File: src/rtl/sonuc_bcd_if.sv
// ----------------------------------------------------------------------------
// sonuc_bcd_if
// Bus bundle between a calculator core / display controller (master) and the
// binary-to-BCD converter (slave).
//
// Signals
//   sonuc      [63:0] binary result from the calculator core
//   gecerli_in        core result-valid flag
//   tasma_in          core overflow flag
//   basla             start request, honoured only while hazir=1
//   bcd        [79:0] 20 packed BCD digits, digit 0 in [3:0]
//   isaret            sign of the displayed value (1 = negative)
//   hazir             converter idle, ready to accept basla
//   tamam             one-cycle completion pulse
//   gecerli           bcd holds a valid conversion
//   tasma             registered copy of the captured tasma_in
// ----------------------------------------------------------------------------
interface sonuc_bcd_if;
  logic [63:0] sonuc;
  logic        gecerli_in;
  logic        tasma_in;
  logic        basla;
  logic [79:0] bcd;
  logic        isaret;
  logic        hazir;
  logic        tamam;
  logic        gecerli;
  logic        tasma;

  modport master (
    output sonuc, gecerli_in, tasma_in, basla,
    input  bcd, isaret, hazir, tamam, gecerli, tasma
  );

  modport slave (
    input  sonuc, gecerli_in, tasma_in, basla,
    output bcd, isaret, hazir, tamam, gecerli, tasma
  );
endinterface

File: src/rtl/sonuc_bcd.sv
// ----------------------------------------------------------------------------
// sonuc_bcd
// Converts a 64-bit calculator result into 20 packed BCD digits using the
// shift-and-add-3 (double dabble) algorithm, one operand bit per clock.
//
// Ports
//   clk  : single clock, all state updates on the rising edge
//   rst  : synchronous active-high reset
//   bus  : sonuc_bcd_if.slave (operand/flags/start in, digits/status out)
//
// Timing (k = edge on which basla is accepted while hazir=1)
//   conversion path : iterations on edges k+1..k+64, tamam high after k+64,
//                     hazir high again after k+65
//   error path      : (gecerli_in=0 or tasma_in=1 at capture) tamam high
//                     after k+1, hazir high again after k+2
//
// Configuration
//   ISARETLI_SONUC_EN defined   : sonuc is two's complement; negative values
//                                 are converted as magnitude and isaret=1.
//   ISARETLI_SONUC_EN undefined : sonuc is unsigned, isaret is tied to 0.
//   Latency and handshake are identical in both builds.
// ----------------------------------------------------------------------------
module sonuc_bcd (
  input  logic       clk,
  input  logic       rst,
  sonuc_bcd_if.slave bus
);

  typedef enum logic [1:0] {
    BOSTA    = 2'd0,
    DONUSTUR = 2'd1,
    BITTI    = 2'd2
  } durum_t;

  // Add 3 to every digit that is 5 or more, so the following left shift
  // carries correctly into the next decimal digit.
  function automatic logic [79:0] basamak_duzelt(input logic [79:0] d);
    logic [79:0] r;
    r = d;
    for (int i = 0; i < 20; i++) begin
      if (d[4*i +: 4] >= 4'd5) begin
        r[4*i +: 4] = d[4*i +: 4] + 4'd3;
      end else begin
        r[4*i +: 4] = d[4*i +: 4];
      end
    end
    return r;
  endfunction

  durum_t      durum;
  durum_t      durum_next;

  // Working registers of the conversion
  logic [79:0] basamak;      // digit accumulator
  logic [63:0] islenen;      // operand, shifted out MSB first
  logic [6:0]  sayac;        // completed iteration count
  logic        hata;         // captured gecerli_in=0 or tasma_in=1
  logic        tasma_yakala; // captured tasma_in

  // Held output registers
  logic [79:0] bcd_q;
  logic        hazir_q;
  logic        tamam_q;
  logic        gecerli_q;
  logic        tasma_q;

  // Combinational step of one iteration
  logic [79:0] basamak_duz;
  logic [79:0] basamak_kay;
  logic        son_adim;
  logic [63:0] yukle;

`ifdef ISARETLI_SONUC_EN
  logic        negatif;
  logic        isaret_q;
`endif

  // Operand to load at capture: magnitude in the signed build, raw otherwise.
`ifdef ISARETLI_SONUC_EN
  always_comb begin
    if (bus.sonuc[63]) begin
      yukle = 64'd0 - bus.sonuc;
    end else begin
      yukle = bus.sonuc;
    end
  end
`else
  assign yukle = bus.sonuc;
`endif

  // One double-dabble step: adjust digits, then shift the operand MSB in.
  always_comb begin
    basamak_duz = basamak_duzelt(basamak);
    basamak_kay = {basamak_duz[78:0], islenen[63]};
    son_adim    = (sayac == 7'd63);
  end

  // Next-state logic. The captured flags are evaluated in the first
  // DONUSTUR cycle, so an error result completes on edge k+1 with the same
  // BITTI/BOSTA tail as a normal conversion.
  always_comb begin
    durum_next = durum;
    case (durum)
      BOSTA: begin
        if (bus.basla) begin
          durum_next = DONUSTUR;
        end else begin
          durum_next = BOSTA;
        end
      end
      DONUSTUR: begin
        if (hata || son_adim) begin
          durum_next = BITTI;
        end else begin
          durum_next = DONUSTUR;
        end
      end
      BITTI: begin
        durum_next = BOSTA;
      end
      default: begin
        durum_next = BOSTA;
      end
    endcase
  end

  // State register, conversion datapath and held outputs.
  always_ff @(posedge clk) begin
    if (rst) begin
      durum        <= BOSTA;
      basamak      <= 80'd0;
      islenen      <= 64'd0;
      sayac        <= 7'd0;
      hata         <= 1'b0;
      tasma_yakala <= 1'b0;
      bcd_q        <= 80'd0;
      hazir_q      <= 1'b1;
      tamam_q      <= 1'b0;
      gecerli_q    <= 1'b0;
      tasma_q      <= 1'b0;
`ifdef ISARETLI_SONUC_EN
      negatif      <= 1'b0;
      isaret_q     <= 1'b0;
`endif
    end else begin
      durum   <= durum_next;
      hazir_q <= (durum_next == BOSTA);
      tamam_q <= 1'b0;
      case (durum)
        BOSTA: begin
          if (bus.basla) begin
            islenen      <= yukle;
            hata         <= (~bus.gecerli_in) | bus.tasma_in;
            tasma_yakala <= bus.tasma_in;
            basamak      <= 80'd0;
            sayac        <= 7'd0;
`ifdef ISARETLI_SONUC_EN
            negatif      <= bus.sonuc[63];
`endif
          end
        end
        DONUSTUR: begin
          if (hata) begin
            bcd_q     <= 80'd0;
            gecerli_q <= 1'b0;
            tasma_q   <= tasma_yakala;
            tamam_q   <= 1'b1;
`ifdef ISARETLI_SONUC_EN
            isaret_q  <= 1'b0;
`endif
          end else begin
            basamak <= basamak_kay;
            islenen <= {islenen[62:0], 1'b0};
            sayac   <= sayac + 7'd1;
            if (son_adim) begin
              bcd_q     <= basamak_kay;
              gecerli_q <= 1'b1;
              tasma_q   <= 1'b0;
              tamam_q   <= 1'b1;
`ifdef ISARETLI_SONUC_EN
              isaret_q  <= negatif;
`endif
            end
          end
        end
        BITTI: begin
          sayac <= 7'd0;
        end
        default: begin
          sayac <= 7'd0;
        end
      endcase
    end
  end

  assign bus.bcd     = bcd_q;
  assign bus.hazir   = hazir_q;
  assign bus.tamam   = tamam_q;
  assign bus.gecerli = gecerli_q;
  assign bus.tasma   = tasma_q;
`ifdef ISARETLI_SONUC_EN
  assign bus.isaret  = isaret_q;
`else
  assign bus.isaret  = 1'b0;
`endif

endmodule

File: src/flat_wrapper.sv
// flat-port wrapper written by rule: the top's interface ports become plain ports
module sonuc_bcd_flat 
  (clk, rst, bus_sonuc, bus_gecerli_in, bus_tasma_in, bus_basla, bus_bcd, bus_isaret, bus_hazir, bus_tamam, bus_gecerli, bus_tasma);
  sonuc_bcd_if bus_i ();
  input  logic clk;
  input  logic rst;
  input wire logic [$bits(bus_i.sonuc)-1:0] bus_sonuc;
  input wire logic [$bits(bus_i.gecerli_in)-1:0] bus_gecerli_in;
  input wire logic [$bits(bus_i.tasma_in)-1:0] bus_tasma_in;
  input wire logic [$bits(bus_i.basla)-1:0] bus_basla;
  output wire logic [$bits(bus_i.bcd)-1:0] bus_bcd;
  output wire logic [$bits(bus_i.isaret)-1:0] bus_isaret;
  output wire logic [$bits(bus_i.hazir)-1:0] bus_hazir;
  output wire logic [$bits(bus_i.tamam)-1:0] bus_tamam;
  output wire logic [$bits(bus_i.gecerli)-1:0] bus_gecerli;
  output wire logic [$bits(bus_i.tasma)-1:0] bus_tasma;
  assign bus_i.sonuc = bus_sonuc;
  assign bus_i.gecerli_in = bus_gecerli_in;
  assign bus_i.tasma_in = bus_tasma_in;
  assign bus_i.basla = bus_basla;
  assign bus_bcd = bus_i.bcd;
  assign bus_isaret = bus_i.isaret;
  assign bus_hazir = bus_i.hazir;
  assign bus_tamam = bus_i.tamam;
  assign bus_gecerli = bus_i.gecerli;
  assign bus_tasma = bus_i.tasma;
  sonuc_bcd u_core (.clk(clk), .rst(rst), .bus(bus_i));
endmodule
File: config.mk
export PLATFORM = asap7
export DESIGN_NAME = sonuc_bcd_flat
export DESIGN_NICKNAME = d
export VERILOG_FILES = /design/src/rtl/sonuc_bcd_if.sv /design/src/rtl/sonuc_bcd.sv /design/src/flat_wrapper.sv
export SDC_FILE = /design/constraint.sdc
export NUM_CORES = 1
export LEC_CHECK = 0
export BUFFER_PORTS_ARGS = -buffer_cell BUFx2_ASAP7_75t_R
export CAP_MARGIN = 20
export CELL_PAD_IN_SITES_DETAIL_PLACEMENT = 0
export CELL_PAD_IN_SITES_GLOBAL_PLACEMENT = 1
export CORE_ASPECT_RATIO = 0.8
export CORE_MARGIN = 1
export CORE_UTILIZATION = 51
export CORNER = WC
export DETAILED_ROUTE_END_ITERATION = 8
export MAX_ROUTING_LAYER = M5
export PLACE_DENSITY_LB_ADDON = 0.1
export SKIP_LAST_GASP = 1
export SYNTH_ARGS = -nofsm -noshare
export SYNTH_HDL_FRONTEND = slang
export SYNTH_SLANG_ARGS = --single-unit
export TNS_END_PERCENT = 50
File: constraint.sdc
# times in ps, capacitances in fF
create_clock -name clk -period 670 [get_ports clk]
set_clock_uncertainty 10 [all_clocks]
set_input_delay 201 -clock clk [delete_from_list [all_inputs] [get_ports clk]]
set_output_delay 201 -clock clk [all_outputs]
set_load 1 [all_outputs]
==> out/summary.md, run 1 <==
The run finished with clean final reports. The average cell area after synthesis is 0.1344 um2, and the number of nets in the synthesized netlist is 1412. The number of buffers and inverters on the critical path is 2.

The maximum number of pins on one net before global-route repair was 91. The die is 23.03 um wide. The post-placement worst setup slack was 84.23 ps; the final hold slack was 71.39 ps.

TritonCTS built the clock tree. Counting the buffers created by CTS gives 29. For the worst-skew pair, the clock arrives at the later sink with an insertion delay of 151 ps. The last weighted congestion value of the routability-driven placer is 0.5823, and the design internal power is 564.7 uW. The kind of cell with the highest combined delay along the critical path is buffers and inverters. For the worst setup path, the data required time is 787 ps.

The yosys synthesis warning count came out at 1. The switching share of power works out to 0.2502. The number of levels in the clock H-tree was 1; the clock power share was 0.384. The worst setup path is of the register to register kind. The worst setup path is launched from a register.

The tool flagged a number of max-cap violations equal to 0. The slew at the pin closest to its max-slew limit was 261.1 ps; the total number of clock tree sinks was 239. The headroom to the max-slew limit was 0.1841; the timing-limited maximum frequency was 1822 MHz. The total global-route track usage came out at 0.1291. The worst path needs 548.9 ps of the cycle, external delays included. Starting utilization of the core area: 0.5145. For the total global routing overflow, the log shows 0. The stage delay of the slowest cell on the critical path is 124 ps.

In this run the power density over the cells is 3869 nW/um2. The tools report the number of buffers inserted for hold repair after clock tree synthesis as 0. The root buffer cell chosen for the clock tree is BUFx4_ASAP7_75t_R. The number of global-route vias before repair is 11490, and the count of final setup violators is 0. The detailed-router iteration count before antenna repair was 4.

The final period utilization works out to 0.8192. Routed wire length: 3.648 mm. The area of the core region is 350.7 um2, and the total die area is 433.5 um2. Worst reg-to-reg setup slack: 121 ps. The worst path meets setup with 121.1 ps of slack. After detailed routing, the number of remaining DRC violations is 0. The run gives 180.4 um2 as the netlist area before placement.

Along the worst path, the maximum fanout reaches 64. The quantity of I/O buffers inserted on ports is 152, and the CTS clock-pin slew for the worst setup and hold paths is 25 ps. The wire length per cell after detailed routing is 2.335 um, and the number of filler instances in the final layout is 1884. The tools report the nature of the critical path endpoint as a register.

Setup repair after global routing left no endpoint under its margin. The synthesized flop and latch total came out at 239. The number of buffers inserted by post-CTS setup repair is 0, and the share of final-layout standard cells stronger than drive strength 1 is 0.3679. The count of final max-slew check failures is 0. Counting every instance in the synthesized netlist gives 1343. Dividing the detail-routed via count by the number of cells gives 7.884. The synthesized netlist contains 33 unique library cells. The critical path goes through BUFx2, OR3x1, BUFx6f, AOI21x1, AO221x1. For the worst-case vdd ir drop, the log shows 0.002481 V. The number of antenna diodes in the final layout is 0. In this run, the number of DRC markers left after iteration 0 of detailed routing was 316. The slowest cell on the critical path is DFFHQNx3_ASAP7_75t_R.

For the sequential element share of the synthesized area, the log shows 0.3862. Post-CTS repair changed the size of 0 cells. The tools report the number of cell rows as 62. The HPWL after detailed placement is 2.362 mm. For this run, the post-layout net count is 1484. The top cell types in the final layout, fill and taps aside, are 237 x DFFHQNx1_ASAP7_75t_R, 168 x BUFx2_ASAP7_75t_R, 140 x INVx1_ASAP7_75t_R.

Setup total negative slack on the finished layout was measured at 0 ps. Leaving out fill and tap cells, the most frequent cell in the layout is DFFHQNx1_ASAP7_75t_R. The logs give 189.3 uW for the net switching power of the design and 666 ps for the arrival time of data at the critical path endpoint. The first global-routing pass estimated 5.789 mm of wire. The tools report the portion of total power attributed to sequential cells as 0.486. The final route contains 12320 vias. For the count of final hold-check violations, the log shows 0. The part of the total power dissipated in combinational logic is 0.131.

The min-delay analysis places its worst path in the category input pin to register. For this design the static power due to leakage is 2526 nW. In this run the vertical extent of the chip is 18.82 um. The tools report the remaining antenna violation count after routing as 0.

The longest clock path from root to sink contains 3 buffers. The number of I/O pins came out at 154. The area growth from synthesis to final layout works out to 8.355%.
-- worst reg2reg max path, stage by stage (launching register included) --
cell,delay (ps)
DFFHQNx3_ASAP7_75t_R,124
BUFx2_ASAP7_75t_R,111
OR3x1_ASAP7_75t_R,78
BUFx6f_ASAP7_75t_R,75
AOI21x1_ASAP7_75t_R,75
AO221x1_ASAP7_75t_R,53
-- area by class of cell --
type,instances,area [um2],share of cell area
clock buffer,53,7.873,0.04027
clock inverter,1,0.07290,0.0003729
inverter,142,6.284,0.03214
multi-input combinational,825,94.17,0.4817
sequential,239,69.74,0.3567
tap,124,3.616,0.01849
tie,1,0.04374,0.0002237
timing repair buffer,177,13.72,0.07017
-- metrics by stage --
step,total power [mW],std cells,cell area (um2),utilization
2_1_floorplan,0.4605,1343,180.4,-
3_3_place_gp,0.4776,1508,187.6,0.5348
3_5_place_dp,0.4783,1508,187.6,0.5348
4_1_cts,0.7615,1562,195.5,0.5574
5_1_grt,0.7791,1562,195.5,0.5574
6_report,0.7565,1562,195.5,0.5574
-- kinds of logic after synthesis --
kind of cell,after synthesis,synth area share
buf+inv,278,0.09171
xor+xnor,19,0.01689
other cells,1,0.0002424
flops,239,0.3862
compound gates,512,0.3596
simple gates,294,0.1454
-- flip-flops by register name, indices dropped and copies added, names as in the netlist, 2 cells and up --
register	count
u_core.basamak	80
u_core.bus.bcd	80
u_core.islenen	64
u_core.sayac	7
u_core.durum	2
-- cells in the mapped netlist, drive strengths merged --
master,count,area (um2)
DFFHQN,239,69.69
NAND2,62,5.424
XNOR2,19,3.047
AOI21,44,5.132
OR5,1,0.1166
AO221,10,1.458
OAI22,24,3.499
INV,142,6.211
AO32,20,2.333
OA31,1,0.2187
AND4,12,1.225
AND2,101,8.835
AOI211,63,11.02
AO21,93,8.136
NOR2,27,2.362
NAND3,1,0.1604
OR2,21,1.837
OA211,110,12.83
AND3,21,1.837
AOI22,1,0.1458
OR4,6,0.6124
OAI21,68,7.932
OA22,1,0.1458
OR3,40,3.499
OA21,37,3.776
BUF,136,10.34
AOI221,37,7.552
TIELO,1,0.04374
AO31,3,0.6998
NOR3,2,0.3208
-- power by group through the flow --
stage / logic (mW) / clock network, mW / registers [mW]
2_1_floorplan: 0.0839 / 0 / 0.377
5_1_grt: 0.105 / 0.306 / 0.368
4_1_cts: 0.0999 / 0.294 / 0.367
6_report: 0.0987 / 0.290 / 0.367
3_3_place_gp: 0.0990 / 0 / 0.379
3_5_place_dp: 0.0997 / 0 / 0.379
-- routing by layer --
layer  vias up  wire length, um  global-route usage
M1        4866                -                   -
M2        6771             1562              0.2465
M3         518             1699              0.1906
M4         160              250             0.02316
M5           0              135             0.02423
M6           0                0                   -
M7           -                0                   -
-- final timing paths --
| path | start | endpoint | cells past startpoint |
|---|---|---|---|
| min reg2reg | u_core.islenen[42]$_SDFFE_PP0P_ | u_core.islenen[42]$_SDFFE_PP0P_ | 1 |
| max reg2reg | u_core.durum[0]$_SDFF_PP0_ | u_core.bus.bcd[62]$_SDFFE_PP0P_ | 5 |
| min | rst | u_core.bus.tasma$_SDFFE_PP0P_ | 2 |
| max | u_core.durum[0]$_SDFF_PP0_ | u_core.bus.bcd[62]$_SDFFE_PP0P_ | 5 |
No activity file was read; power rests on OpenSTA's default activity.
==> run 2: changes to the inputs <==
--- a/config.mk
+++ b/config.mk
@@ -5,13 +5,14 @@
 export SDC_FILE = /design/constraint.sdc
 export NUM_CORES = 1
 export LEC_CHECK = 0
+export ABC_AREA = 1
 export BUFFER_PORTS_ARGS = -buffer_cell BUFx2_ASAP7_75t_R
 export CAP_MARGIN = 20
 export CELL_PAD_IN_SITES_DETAIL_PLACEMENT = 0
 export CELL_PAD_IN_SITES_GLOBAL_PLACEMENT = 1
 export CORE_ASPECT_RATIO = 0.8
 export CORE_MARGIN = 1
-export CORE_UTILIZATION = 51
+export CORE_UTILIZATION = 42
 export CORNER = WC
 export DETAILED_ROUTE_END_ITERATION = 8
 export MAX_ROUTING_LAYER = M5
==> constraint.sdc (replaced) <==
# times in ps, capacitances in fF
create_clock -name clk -period 460 [get_ports clk]
set_clock_uncertainty 10 [all_clocks]
set_input_delay 138 -clock clk [delete_from_list [all_inputs] [get_ports clk]]
set_output_delay 138 -clock clk [all_outputs]
set_load 1 [all_outputs]
==> out/summary.md, run 2 <==
The number of global-route vias before repair is 11090 (was 11490), and the remaining antenna violation count after routing is 0 (unchanged). The max-capacitance violation count was 0 (unchanged); the maximum net fanout on the critical path was 57 (was 64). The most common cell after layout, fill and taps aside was DFFHQNx1_ASAP7_75t_R (unchanged). The logs give 1 (unchanged) for the number of levels in the clock H-tree and 0.4746 (was 0.5574) for the final cell utilization of the core.

The number of buffers added by the clock tree synthesis step is 16 (was 29). Setup repair after global routing could not meet its margin everywhere. The M3 routed wirelength came out at 1.515 mm (was 1.699 mm).

The starting utilization of the core area is 0.4256 (was 0.5145). The gate count after technology mapping is 1451 (was 1343), and the average cell area after synthesis is 0.1247 um2 (was 0.1344 um2). The netlist area before placement was 181.0 um2 (was 180.4 um2); the instance area at placement was 195.0 um2 (was 187.6 um2). The run finished with clean final reports. The number of I/O pins is 154 (unchanged), and the die span in y is 20.57 um (was 18.82 um). The worst min-delay path category was input pin to register (unchanged). The slew at the pin closest to its max-slew limit is 175.9 ps (was 261.1 ps).

The uppermost layer routed was M5 (unchanged). The tools report the number of cell rows as 68 (was 62). Count of inserted antenna diode cells: 0 (unchanged).

The run gives 0.09980 (was 0.1291) as the total global-route track usage. The total die area was 518.5 um2 (was 433.5 um2); the wire length of the first global-routing pass was 5.373 mm (was 5.789 mm). The area growth from synthesis to final layout came out at 11.52% (was 8.355%). The sum of M4 wire segment lengths after detailed routing was 146 um (was 250 um); the synthesized flop and latch total was 239 (unchanged).

Leading post-synthesis cells by instance count: 239 x DFFHQNx1_ASAP7_75t_R, 200 x AOI21x1_ASAP7_75t_R, 196 x INVx1_ASAP7_75t_R (was 239 x DFFHQNx1_ASAP7_75t_R, 142 x INVx1_ASAP7_75t_R, 127 x BUFx2_ASAP7_75t_R). The tools report the overall via count from detail_route as 11600 (was 12320). The cell type with the largest total area after synthesis was DFFHQNx1_ASAP7_75t_R (unchanged). The detailed-routing wirelength on M2 is 1.544 mm (was 1.562 mm), and the count of final max-slew check failures is 0 (unchanged).

The async set or reset register ratio after synthesis is 0 (unchanged). The share of final-layout standard cells stronger than drive strength 1 came out at 0.3101 (was 0.3679). The logs give 0 (unchanged) for the detailed-route DRC error count and 3 (unchanged) for the largest buffer count on any clock path. The area share of the largest cell type after synthesis works out to 0.3850 (was 0.3862).

The tools report the nature of the critical path endpoint as a register (unchanged). The wire length per cell after detailed routing works out to 1.914 um (was 2.335 um). The net total in the final layout was 1654 (was 1484); the leakage power of the design was 2739 nW (was 2526 nW). The primary flip-flop cell chosen by synthesis mapping was DFFHQNx1_ASAP7_75t_R (unchanged). The classification of the worst setup path was register to register (unchanged). Cells taking the most area after synthesis: DFFHQNx1_ASAP7_75t_R 39%, AOI21x1_ASAP7_75t_R 13%, OAI21x1_ASAP7_75t_R 7.5% (was DFFHQNx1_ASAP7_75t_R 39%, OA211x2_ASAP7_75t_R 7.1%, AOI211x1_ASAP7_75t_R 6.1%).

Die span in x: 25.21 um (was 23.03 um). Quantity of I/O buffers inserted on ports: 152 (unchanged). The logs give 1520 (was 1412) for the number of nets in the synthesized netlist and 2267 MHz (was 1822 MHz) for the timing-limited maximum frequency.

The total number of clock tree sinks came out at 239 (unchanged). The via-per-instance ratio works out to 6.711 (was 7.884). The minimum clock period works out to 441.2 ps (was 548.9 ps). The tools report the unique cell type count in the Yosys netlist as 27 (was 33). The count of final hold-check violations is 0 (unchanged). For the number of buffers inserted for hold repair after clock tree synthesis, the log shows 0 (unchanged). The buffer type at the clock tree root is BUFx8_ASAP7_75t_R (was BUFx4_ASAP7_75t_R).

The clock insertion delay at the later pin of the skew report was 120 ps (was 151 ps); the area of the core region was 425.3 um2 (was 350.7 um2). The total global routing overflow was 0 (unchanged); the CTS clock-pin slew for the worst setup and hold paths was 22 ps (was 25 ps). The maximum number of pins on one net before global-route repair came out at 58 (was 91). The last weighted congestion value of the routability-driven placer is 0.5834 (was 0.5823), and the detailed-router iteration count before antenna repair is 4 (unchanged).

The library cell with the highest instance count after synthesis was DFFHQNx1_ASAP7_75t_R (unchanged). The run gives 201.9 um2 (was 195.5 um2) as the final non-filler cell area. Most used cells in the layout excluding fill and tap cells: 239 x DFFHQNx1_ASAP7_75t_R, 200 x AOI21x1_ASAP7_75t_R, 195 x INVx1_ASAP7_75t_R (was 237 x DFFHQNx1_ASAP7_75t_R, 168 x BUFx2_ASAP7_75t_R, 140 x INVx1_ASAP7_75t_R).

The final period utilization was 0.9590 (was 0.8192); the arrival time of data at the critical path endpoint was 540 ps (was 666 ps). The logs give 0.4502 (was 0.1841) for the headroom to the max-slew limit and 3.309 mm (was 3.648 mm) for the routed wire length. The power density of the placed cells was 5478 nW/um2 (was 3869 nW/um2).

Detailed-placement wirelength estimate: 2.395 mm (was 2.362 mm). For the violation count after the first detailed-routing iteration, the log shows 192 (was 316). The element type at the critical path start was a register (unchanged). TritonCTS built the clock tree. Final setup TNS: 0 ps (unchanged). The logs give 0.3850 (was 0.3862) for the sequential element share of the synthesized area and 1 (unchanged) for the yosys synthesis warning count. For the count of final setup violators, the log shows 0 (unchanged). The worst-case vdd ir drop was 0.001899 V (was 0.002481 V); the data required time of the worst path was 559 ps (was 787 ps).
run 2: layer usage:
metal,global-route usage,up-vias
M1,-,4894
M2,0.1916,6276
M3,0.1484,306
M4,0.01763,128
M5,0.01586,0
M6,-,0
M7,-,-
run 2: critical path, cell delays in order (launching register included):
cell,delay [ps]
DFFHQNx1_ASAP7_75t_R,79
INVx1_ASAP7_75t_R,20
NAND2x1_ASAP7_75t_R,38
BUFx6f_ASAP7_75t_R,67
BUFx10_ASAP7_75t_R,78
NOR2x1_ASAP7_75t_R,32
AO21x1_ASAP7_75t_R,38
OA21x2_ASAP7_75t_R,37
run 2: metrics by stage:
stage	setup WS [ps]	total power [mW]	hold WS, ps	cells
floorplan	30.45	0.6835	65.55	1451
global placement	21.43	0.7194	67.94	1703
detailed placement	19.47	0.7196	68.38	1703
CTS	13.46	1.117	28.42	1729
global route	-0.2452	1.140	23.31	1729
finish	18.85	1.106	32.09	1729
run 2: kinds of logic (layout without fill, tap and decap cells):
logic type | count (synthesis) | in the layout | share of synthesized area
buf+inv | 287 | 429 | 0.08731
xor+xnor | 39 | 39 | 0.03455
simple gates | 367 | 367 | 0.1796
compound gates | 518 | 518 | 0.3133
other cells | 1 | 1 | 0.0002416
flops | 239 | 239 | 0.3850
run 2: repair_timing:
action | 4_1_cts | 5_1_grt
setup buffers | 0 | 0
resized for setup | 0 | 4
setup endpoints to repair | 0 | 36
run 2: layout make-up:
| cell class | instances | area (um2) |
|---|---|---|
| multi-input combinational | 924 | 95.47 |
| sequential | 239 | 69.69 |
| fill | 2185 | 223.5 |
| timing repair buffer | 205 | 17.18 |
| tap | 136 | 3.966 |
| tie | 1 | 0.04374 |
| clock inverter | 2 | 0.3937 |
| clock buffer | 24 | 6.371 |
| inverter | 198 | 8.748 |
run 2: report_power, final:
part           switching (mW)  internal [mW]
Sequential             0.0180          0.521
Combinational          0.0912         0.0691
Clock                   0.175          0.228
run 2: final timing paths:
path	startpoint	endpoint	slack [ps]	cells past startpoint
worst min register to register	u_core.bus.bcd[17]$_SDFFE_PP0P_	u_core.bus.bcd[17]$_SDFFE_PP0P_	68	1
worst max register to register	u_core.durum[0]$_SDFF_PP0_	u_core.islenen[38]$_SDFFE_PP0P_	19	7
worst max-delay path	u_core.durum[0]$_SDFF_PP0_	u_core.islenen[38]$_SDFFE_PP0P_	19	7
worst min-delay path	bus_gecerli_in	u_core.hata$_SDFFE_PP0P_	32	2
==> run 3: changes to the inputs <==
--- a/config.mk
+++ b/config.mk
@@ -5,18 +5,15 @@
 export SDC_FILE = /design/constraint.sdc
 export NUM_CORES = 1
 export LEC_CHECK = 0
-export ABC_AREA = 1
 export BUFFER_PORTS_ARGS = -buffer_cell BUFx2_ASAP7_75t_R
 export CAP_MARGIN = 20
-export CELL_PAD_IN_SITES_DETAIL_PLACEMENT = 0
-export CELL_PAD_IN_SITES_GLOBAL_PLACEMENT = 1
 export CORE_ASPECT_RATIO = 0.8
 export CORE_MARGIN = 1
-export CORE_UTILIZATION = 42
+export CORE_UTILIZATION = 55
 export CORNER = WC
 export DETAILED_ROUTE_END_ITERATION = 8
 export MAX_ROUTING_LAYER = M5
-export PLACE_DENSITY_LB_ADDON = 0.1
+export PLACE_DENSITY = 0.77
 export SKIP_LAST_GASP = 1
 export SYNTH_ARGS = -nofsm -noshare
 export SYNTH_HDL_FRONTEND = slang
==> constraint.sdc (replaced) <==
# times in ps, capacitances in fF
create_clock -name clk -period 470 [get_ports clk]
set_clock_uncertainty 10 [all_clocks]
set_input_delay 141 -clock clk [delete_from_list [all_inputs] [get_ports clk]]
set_output_delay 141 -clock clk [all_outputs]
set_load 1 [all_outputs]
==> out/summary.md, run 3 (synthesis gave the netlist of run 1 again) <==
The tools report the footprint of the multi-input gates as 94.17 um2 (was 95.47 um2). The number of global-route vias before repair is 11650 (was 11090). Counting I/O delays and the setup requirement, the final critical path takes 453.3 ps. Die span in x: 22.25 um (was 25.21 um).

The quantity of I/O buffers inserted on ports was 152 (unchanged); the headroom to the max-slew limit was 0.1842 (was 0.4502). The area of the core region was 321.7 um2 (was 425.3 um2). The wire length per cell after detailed routing works out to 2.255 um (was 1.914 um). The worst min-delay path category is input pin to register (unchanged). The classification of the worst setup path was register to output port (was register to register). The largest buffer count on any clock path is 3 (unchanged).

For the final non-filler cell area, the log shows 197.2 um2 (was 201.9 um2). The number of buffers added by the clock tree synthesis step was 29 (was 16); the slew at the pin closest to its max-slew limit was 261.1 ps (was 175.9 ps). The detailed-router iteration count before antenna repair was 4 (unchanged); the power density of the placed cells was 5381 nW/um2 (was 5478 nW/um2).

The switching share of power is 0.2525 (was 0.2572). The logs give 319 ps (was 559 ps) for the data required time of the worst path and 0.369 (was 0.365) for the clock power share. The share of final-layout standard cells stronger than drive strength 1 is 0.3785 (was 0.3101), and the CTS clock-pin slew for the worst setup and hold paths is 25 ps (was 22 ps). The buffer type at the clock tree root is BUFx4_ASAP7_75t_R (was BUFx8_ASAP7_75t_R). The logs give 2206 MHz for the timing-limited maximum frequency and 27 ps (was 19 ps) for the worst reg-to-reg setup slack. The logs give 0.6313 (was 0.5834) for the last weighted congestion value of the routability-driven placer and 239 (unchanged) for the total number of clock tree sinks.

The run finished with clean final reports. Nature of the critical path endpoint: an output port (was a register). The total global routing overflow was 0 (unchanged); the count of inserted antenna diode cells was 0 (unchanged). The detailed-placement wirelength estimate was 2.438 mm (was 2.395 mm); the number of cells on the worst reg-to-reg path was 5 (was 7). The final cell utilization of the core was 0.6129 (was 0.4746). The net total in the final layout was 1511 (was 1654). Setup repair after global routing could not meet its margin everywhere. The element type at the critical path start was a register (unchanged). Total power consumption of the routed design: 1.061 mW (was 1.106 mW). Most used cells in the layout excluding fill and tap cells: 237 x DFFHQNx1_ASAP7_75t_R, 186 x BUFx2_ASAP7_75t_R, 139 x INVx1_ASAP7_75t_R (was 239 x DFFHQNx1_ASAP7_75t_R, 200 x AOI21x1_ASAP7_75t_R, 195 x INVx1_ASAP7_75t_R). For the part of the total power dissipated in combinational logic, the log shows 0.138 (was 0.147). Overall via count from detail_route: 12570 (was 11600). The count of final setup violators is 0 (unchanged). For the count of final hold-check violations, the log shows 0 (unchanged). The area growth from synthesis to final layout is 9.276% (was 11.52%). The maximum net fanout on the critical path was 2 (was 57); the via-per-instance ratio was 7.959 (was 6.711).

TritonCTS built the clock tree. For the maximum number of pins on one net before global-route repair, the log shows 70 (was 58). The destination of the worst register-to-register timing path was u_core.islenen[51]$_SDFFE_PP0P_ (was u_core.islenen[38]$_SDFFE_PP0P_).

The design internal power came out at 790.5 uW (was 818.7 uW). The logs give 0 (unchanged) for the detailed-route DRC error count and 3.560 mm (was 3.309 mm) for the routed wire length. The worst hold path depth is 2 (unchanged). The die span in y works out to 18.20 um (was 20.57 um).

The total die area is 405.0 um2 (was 518.5 um2). The tools report the source of the critical timing path as u_core.bus.bcd[71]$_SDFFE_PP0P_ (was u_core.durum[0]$_SDFF_PP0_). The logs give 69.74 um2 (was 69.69 um2) for the area taken by flip-flops and latches and 1673 (was 2185) for the number of filler instances in the final layout. The violation count after the first detailed-routing iteration is 329 (was 192), and the number of cells after detailed placement is 1528 (was 1703). The run gives 59 (was 68) as the number of cell rows. Number of I/O pins: 154 (unchanged). The leakage power of the design came out at 2566 nW (was 2739 nW). The count of final max-slew check failures was 0 (unchanged). The tools report the net switching power of the design as 267.9 uW (was 284.4 uW).

For the starting utilization of the core area, the log shows 0.5609 (was 0.4256). The tools report the number of standard cells in the final layout excluding fillers as 1579 (was 1729). The remaining antenna violation count after routing was 0 (unchanged). End point of the critical path: bus_bcd[71] (was u_core.islenen[38]$_SDFFE_PP0P_). The arrival time of data at the critical path endpoint was 302 ps (was 540 ps); the clock insertion delay at the later pin of the skew report was 150 ps (was 120 ps). Most common cell after layout, fill and taps aside: DFFHQNx1_ASAP7_75t_R (unchanged). The logs give 0.1351 (was 0.09980) for the total global-route track usage and 0.002603 V (was 0.001899 V) for the worst-case vdd ir drop. The max-capacitance violation count was 0 (unchanged). The instance area at placement was 189.7 um2 (was 195.0 um2). The source of the worst register-to-register timing path was u_core.durum[0]$_SDFF_PP0_ (unchanged). Number of levels in the clock H-tree: 1 (unchanged). The tools report the wire length of the first global-routing pass as 5.674 mm (was 5.373 mm). The portion of total power attributed to sequential cells came out at 0.493 (was 0.488). Final period utilization: 0.9644.
## run 3: cell types whose count changed in the layout (fill, tap and decap cells not counted), moves of 49 or more
cell / change
AOI211x1_ASAP7_75t_R: +61
AOI21x1_ASAP7_75t_R: -156
INVx1_ASAP7_75t_R: -56
NAND2x1_ASAP7_75t_R: -61
NOR2x1_ASAP7_75t_R: -81
OA211x2_ASAP7_75t_R: +107
OA21x2_ASAP7_75t_R: -73
OAI21x1_ASAP7_75t_R: -49
## run 3: power groups by stage
stage / clock network, mW / logic, mW / registers [mW]
6_report: 0.392 / 0.146 / 0.523
5_1_grt: 0.412 / 0.154 / 0.524
4_1_cts: 0.396 / 0.147 / 0.523
3_5_place_dp: 0 / 0.146 / 0.539
3_3_place_gp: 0 / 0.145 / 0.539
2_1_floorplan: 0 / 0.119 / 0.537
## run 3: through the flow
stage | worst slack (ps) | hold WS [ps] | TNS (ps)
6_report | 16.75 | 38.04 | 0
5_1_grt | -3.832 | 23.37 | -9.127
4_1_cts | 5.056 | 32.25 | 0
3_5_place_dp | 24.41 | 73.35 | 0
3_3_place_gp | 31.35 | 73.65 | 0
2_1_floorplan | 9.961 | 70.99 | 0
## run 3: worst max-delay path: stages (launching register included)
cell and delay (ps):
DFFHQNx1_ASAP7_75t_R 89, INVx1_ASAP7_75t_R 31, BUFx2_ASAP7_75t_R 35
## run 3: how the worst min path moves through the flow
stage / startpoint / endpoint / slack [ps]
2_1_floorplan: u_core.islenen[10]$_SDFFE_PP0P_ / u_core.islenen[10]$_SDFFE_PP0P_ / 71
3_3_place_gp: u_core.islenen[50]$_SDFFE_PP0P_ / u_core.islenen[50]$_SDFFE_PP0P_ / 74
3_5_place_dp: u_core.islenen[46]$_SDFFE_PP0P_ / u_core.islenen[46]$_SDFFE_PP0P_ / 73
4_1_cts: bus_tasma_in / u_core.tasma_yakala$_SDFFE_PP0P_ / 32
5_1_grt: bus_tasma_in / u_core.tasma_yakala$_SDFFE_PP0P_ / 23
6_report: bus_tasma_in / u_core.tasma_yakala$_SDFFE_PP0P_ / 38
## run 3: repair_timing
item | 4_1_cts | 5_1_grt
setup buffers | 0 | 1
setup endpoints to repair | 0 | 5
hold endpoints to repair | 0 | 0
hold buffers | 0 | 0
resized for setup | 0 | 1
## run 3: cell type report
cell class,count,share of cell area
Clock buffer,47,0.03616
Multi-Input combinational cell,825,0.4776
Clock inverter,3,0.001109
Inverter,142,0.03187
Tap cell,118,0.01745
Sequential cell,239,0.3537
Tie cell,1,0.0002218
Timing Repair Buffer,204,0.08193
## run 3: layer usage
layer / global-route usage / routed length [um] / vias to the layer above
M2: 0.2555 / 1465 / 6822
M1: - / - / 4916
M4: 0.02376 / 297 / 159
M3: 0.2000 / 1635 / 671
M7: - / 0 / -
M5: 0.02640 / 161 / 0
M6: - / 0 / 0
